<file path="src/rtl/fir_filter_if.sv">
// Sample stream bundle for fir_filter: input sample plus the qualified filtered output.
// Bit 0 is the MSB of both 16-bit fields.
interface fir_filter_if;
   logic signed [0:15] Data;
   logic               Data_valid;
   logic signed [0:15] DataOut;

   modport master (
      output Data,
      input  Data_valid,
      input  DataOut
   );

   modport slave (
      input  Data,
      output Data_valid,
      output DataOut
   );
endinterface

</file>
<file path="src/rtl/fir_filter.sv">
// Resource-shared direct-form FIR: one multiplier and one accumulator walk the taps,
// so each filtered sample takes TAPS+1 clocks and Data is captured once per frame.
module fir_filter #(
   parameter int                  TAPS   = 16,
   parameter logic [TAPS*16-1:0]  COEFFS = {TAPS{16'sd2048}}
) (
   input  logic        CLK,
   input  logic        RST_N,
   fir_filter_if.slave bus
);
   localparam int CW = $clog2(TAPS + 1);
   localparam int IW = $clog2(TAPS);
   localparam int AW = 32 + $clog2(TAPS);
   localparam logic signed [AW-1:0] SAT_MAX = AW'(32'sd32767);
   localparam logic signed [AW-1:0] SAT_MIN = AW'(-32'sd32768);

   logic        [CW-1:0] cnt_r;
   logic signed [15:0]   x_r [TAPS];
   logic signed [AW-1:0] acc_r;
   logic signed [15:0]   out_r;
   logic                 valid_r;
   logic                 first_r;

   logic        [IW-1:0] idx_s;
   logic signed [15:0]   coef_s;
   logic signed [31:0]   prod_s;
   logic signed [AW-1:0] prod_ext_s;
   logic signed [AW-1:0] acc_base_s;

   // Arithmetic shift by 15 (floor) followed by clamping to the 16-bit signed range.
   function automatic logic signed [15:0] sat16(input logic signed [AW-1:0] v);
      logic signed [AW-1:0] s;
      s = v >>> 15;
      if (s > SAT_MAX) begin
         sat16 = 16'sh7FFF;
      end else if (s < SAT_MIN) begin
         sat16 = 16'sh8000;
      end else begin
         sat16 = s[15:0];
      end
   endfunction

   // Tap selection, shared multiply and accumulator restart on the first tap of a frame.
   always_comb begin
      idx_s      = {IW{1'b0}};
      if (cnt_r == {CW{1'b0}}) begin
         idx_s = {IW{1'b0}};
      end else begin
         idx_s = IW'(cnt_r - CW'(1));
      end
      coef_s     = $signed(COEFFS[idx_s*16 +: 16]);
      prod_s     = x_r[idx_s] * coef_s;
      prod_ext_s = {{(AW-32){prod_s[31]}}, prod_s};
      if (cnt_r == CW'(1)) begin
         acc_base_s = {AW{1'b0}};
      end else begin
         acc_base_s = acc_r;
      end
   end

   // Frame counter, delay line, accumulator and registered result/strobe.
   always_ff @(posedge CLK or negedge RST_N) begin
      if (!RST_N) begin
         cnt_r   <= {CW{1'b0}};
         acc_r   <= {AW{1'b0}};
         out_r   <= 16'sd0;
         valid_r <= 1'b0;
         first_r <= 1'b1;
         for (int k = 0; k < TAPS; k++) begin
            x_r[k] <= 16'sd0;
         end
      end else begin
         if (cnt_r == CW'(TAPS)) begin
            cnt_r <= {CW{1'b0}};
         end else begin
            cnt_r <= cnt_r + CW'(1);
         end
         if (cnt_r == {CW{1'b0}}) begin
            for (int k = TAPS - 1; k > 0; k--) begin
               x_r[k] <= x_r[k-1];
            end
            x_r[0] <= bus.Data;
            // The frame right after reset has no finished accumulation to publish.
            if (!first_r) begin
               out_r   <= sat16(acc_r);
               valid_r <= 1'b1;
            end else begin
               valid_r <= 1'b0;
            end
            first_r <= 1'b0;
         end else begin
            acc_r   <= acc_base_s + prod_ext_s;
            valid_r <= 1'b0;
         end
      end
   end

   assign bus.DataOut    = out_r;
   assign bus.Data_valid = valid_r;
endmodule

</file>
<file path="src/flat_wrapper.sv">
// flat-port wrapper written by rule: the top's interface ports become plain ports
module fir_filter_flat 
#(
   parameter int                  TAPS   = 16,
   parameter logic [TAPS*16-1:0]  COEFFS = {TAPS{16'sd2048}}
)
  (CLK, RST_N, bus_Data, bus_Data_valid, bus_DataOut);
  fir_filter_if bus_i ();
  input  logic CLK;
  input  logic RST_N;
  input wire logic [$bits(bus_i.Data)-1:0] bus_Data;
  output wire logic [$bits(bus_i.Data_valid)-1:0] bus_Data_valid;
  output wire logic [$bits(bus_i.DataOut)-1:0] bus_DataOut;
  assign bus_i.Data = bus_Data;
  assign bus_Data_valid = bus_i.Data_valid;
  assign bus_DataOut = bus_i.DataOut;
  fir_filter #(.TAPS(TAPS), .COEFFS(COEFFS)) u_core (.CLK(CLK), .RST_N(RST_N), .bus(bus_i));
endmodule
</file>
<file path="config.mk">
export PLATFORM = ihp-sg13g2
export DESIGN_NAME = fir_filter_flat
export DESIGN_NICKNAME = d
export VERILOG_FILES = /design/src/rtl/fir_filter_if.sv /design/src/rtl/fir_filter.sv /design/src/flat_wrapper.sv
export SDC_FILE = /design/constraint.sdc
export NUM_CORES = 1
export LEC_CHECK = 0
export ABC_AREA = 1
export BUFFER_PORTS_ARGS = -buffer_cell sg13g2_buf_4
export CORE_MARGIN = 17
export CORE_UTILIZATION = 62
export CTS_BUF_LIST = sg13g2_buf_16
export DETAILED_ROUTE_END_ITERATION = 8
export PLACE_DENSITY = 0.8
export SLEW_MARGIN = 20
export SYNTH_ARGS = -nofsm -noshare
export SYNTH_HDL_FRONTEND = slang
export SYNTH_SLANG_ARGS = --single-unit
</file>
<file path="constraint.sdc">
create_clock -name CLK -period 3.6 [get_ports CLK]
set_input_delay 0.54 -clock CLK [delete_from_list [all_inputs] [get_ports CLK]]
set_output_delay 0.54 -clock CLK [all_outputs]
set_load 0.005 [all_outputs]
</file>
==> flow_summary_export.csv <==
group,metric,value,unit
grt,grt_usage,10.68,%
power,seqPwrFrac,57.0,%
synth,synth-compound-area-share,16.90,%
detailed_routing,vias_per_cell,6.265,
critical_path,startpoint_type,"register",
worst_hold_path,hold_start,"u_core.x_r[236]$_DFFE_PN0P_",
power,ir_worst_vdd,4578,uV
synth,synth_area_per_cell,14.98,sq um
grt,overflow,0,
place,dp_slack,0.1071,ns
grt,antenna_found_initial,0,
synth,yosysUniqueCellTypes,35,
power,swShare,17.66,%
timing,slew_violations,0,
synth,yosysSeqAreaShare,51.40,%
place,io_buffer_count,34,
layout,stdcell_area,32310,sq um
place,placed_cell_area,29840,sq um
power,leakagePower,1.054,uW
floorplanning,initial_utilization,63.51,%
power,power.total,8754,uW
timing,worst_pin_slew,0.3219,ns
critical_path,required,3.75,ns
floorplanning,io_pins,35,
critical_path,reg2reg_depth,39,
clocking,cts_buffers,47,
worst_hold_path,hold_path_class,"register to register",
grt,grt_pass1_vias,13125,
detailed_routing,drc,0,
critical_path,cpMostUsedCell,"nand2_1",
synth,synth_xor_area_share,2.655,%
critical_path,critPathCaptureType,"register",
power,power_density,270.9,nW/um^2
timing,slew-limit-headroom,87.16,%
critical_path,arrival,3.55,ns
timing,drv_fanout,0,
layout,diodes,0,
floorplanning,die_x,250.2,microns
floorplanning,fp-row-count,56,
layout,drive_above_1_share,7.559,%
place,gp_congestion,0.4679,
synth,synth_nets,1952,
layout,final_common_cell,"nand2_1",
detailed_routing,first_pass_iters,5,
detailed_routing,post_drt_wl_per_cell,23.84,microns
synth,synth_comb_area_leader,"simple AND/OR/NAND/NOR gates",
timing,setup_viol,0,
synth,synth-seq-cells,304,
power,pwr-share-clk,33.9,%
floorplanning,die_h,250.2,microns
timing,timing.final.crit_share,94.32,%
clocking,cts_hold_buf,0,
layout,final_cell_mix,"nand2_1, dfrbpq_1, o21ai_1, a21oi_1, inv_1",
synth,syn_area,28980,sq um
layout,synthToLayoutAreaGrowth,11.52,%
critical_path,r2r_end,"u_core.acc_r[34]$_DFFE_PN0N_",
critical_path,worstSetupPathType,"register to register",
critical_path,critical_path_peak_fanout,8,
run,drv_cap,0,
timing,hold_viol_final,0,
worst_hold_path,whs_path_depth,2,
clocking,cts_htree_levels,3,
critical_path,critPathMaxStageDelay,0.22,ns
clocking,clockBufferDepth,3,
worst_hold_path,hold_end,"u_core.x_r[236]$_DFFE_PN0P_",
synth,synthSimpleGateAreaFrac,17.96,%
timing,fin_setup_tns,0,ns
floorplanning,die-area,62590,sq um
timing,hold_ws,0.2867,ns
power,switchingPower,1546,uW
layout,n_fill_cell,2060,
detailed_routing,drt-initial-drc-count,896,
floorplanning,taps,0,
clocking,cts_tree,"built",
power,cellInternalPower,7207,uW
run_status,status,"finished, final reports clean",
detailed_routing,ant_nets,0,
critical_path,rrSetupSlack,0.20,ns
power,p_comb_share,9.2,%
floorplanning,core_area,45620,sq um
synth,synth_warnings,1,
synth,muxShareOfSynthArea,2.129,%
timing,skew,0.01060,ns
timing,max_clock_freq,294.5,MHz
timing,setup_slack,0.2046,ns
clocking,clockRootBuffer,"buf_16",
detailed_routing,wl,51.09,mm
layout,layout.nets,2161,
clocking,clkTransAtPathRegs,0.03,ns
critical_path,worstReg2RegStart,"u_core.cnt_r[0]$_DFF_PN0_",
place,dp.final_hpwl,37.80,mm
clocking,clock-sinks,304,
critical_path,cp_slowest_cell,"dfrbpq_1",
timing,period_needed,3.395,ns
clocking,clk_latency,0.27,ns
detailed_routing,dr_total_vias,13425,
synth,netlist_instances,1934,
grt,grt_max_degree,9,
grt,grt_pass1_wl,82.36,mm
==> critical path: cells and delay by family, from the launching register on <==
kind                   cells  cell delay (ns)
and+or+nand+nor           34             2.54
buffers and inverters      4             0.47
AOI/OAI and AO/OA          1             0.06
DFF                        1             0.22
==> cell usage after synthesis <==
cell        n  area [sq um]
or2_2       1         10.89
a21o_1      1         12.70
a21oi_2     4         58.06
nand2b_2    1         14.52
buf_2      17         154.2
a22oi_1     2         21.70
nand4_1     3         32.66
dfrbpq_1  304         14890
nor2b_2     1         12.70
o21ai_1   287          2604
buf_8      13         306.6
mux2_1     34         616.9
nand2_2    11         119.8
nor3_1      5         45.36
nor4_1      3         32.66
buf_1      69         500.8
or2_1       2         18.14
nand3_1   103         934.4
nor2_1    174          1263
inv_1     220          1198
inv_2       3         21.77
nor2_2      2         21.77
buf_16      4         181.4
nor2b_1    18         163.3
nor4_2      1         21.77
nand2b_1   11         99.79
nand2_1   322          2337
buf_4      16         232.2
xor2_1      9         130.6
xnor2_1    44         638.7
and2_1      3         27.22
and3_1      1         12.70
a221oi_1    1         14.52
nand3b_1    3         38.10
a21oi_1   241          2186
==> logic make-up after synthesis <==
family | count (synthesis)
AND/OR/NAND/NOR | 665
AO/OA/AOI/OAI | 536
buffers and inverters | 342
flip-flops | 304
XOR/XNOR | 53
multiplexers | 34
==> registers in the layout, indices dropped and copies added (netlist names) <==
register               count
u_core.first_r             1
u_core.bus.DataOut        16
u_core.cnt_r               5
u_core.bus.Data_valid      1
u_core.acc_r              25
u_core.x_r               256
==> per-stage QoR <==
step,utilization (%),instances
3_3_place_gp,65.41,2081
3_5_place_dp,65.41,2081
4_1_cts,70.28,2130
2_1_floorplan,-,1934
5_1_grt,70.83,2143
6_report,70.83,2143
==> layout make-up <==
class,instances,area (sq um),area share (%)
Sequential cell,304,14890,46.09
Multi-Input combinational cell,1288,11530,35.70
Timing Repair Buffer,279,2442,7.558
Clock buffer,49,2223,6.879
Inverter,223,1221,3.779
==> how the worst max path moves through the flow <==
stage / start / endpoint / slack, ns / depth (start not counted)
6_report: u_core.cnt_r[0]$_DFF_PN0_ / u_core.acc_r[34]$_DFFE_PN0N_ / 0.20 / 39
5_1_grt: u_core.cnt_r[0]$_DFF_PN0_ / u_core.acc_r[32]$_DFFE_PN0N_ / -0.06 / 38
4_1_cts: u_core.cnt_r[0]$_DFF_PN0_ / u_core.acc_r[32]$_DFFE_PN0N_ / 0.09 / 36
3_5_place_dp: u_core.cnt_r[0]$_DFF_PN0_ / u_core.acc_r[32]$_DFFE_PN0N_ / 0.11 / 36
3_3_place_gp: u_core.cnt_r[0]$_DFF_PN0_ / u_core.acc_r[35]$_DFFE_PN0N_ / 0.26 / 37
2_1_floorplan: u_core.cnt_r[3]$_DFF_PN0_ / u_core.acc_r[32]$_DFFE_PN0N_ / 0.75 / 34
==> power by group through the flow <==
stage | logic, uW | clock network [uW] | registers, uW
floorplan | 508 | 0 | 4990
global placement | 755 | 0 | 5020
detailed placement | 777 | 0 | 5020
CTS | 789 | 2970 | 4990
global route | 886 | 3090 | 5010
finish | 803 | 2960 | 4990
==> per-layer routing <==
metal	wire, microns	track usage, %
Metal2	26370	26.42
Metal3	22760	17.10
Metal4	1941	0.1247
Metal5	22	0
==> repair_timing <==
action,CTS,global route
setup endpoints to repair,0,8
setup buffers,0,14
endpoints found under the hold margin,0,0
gates resized for setup,0,40
No activity file was read; power rests on OpenSTA's default activity.
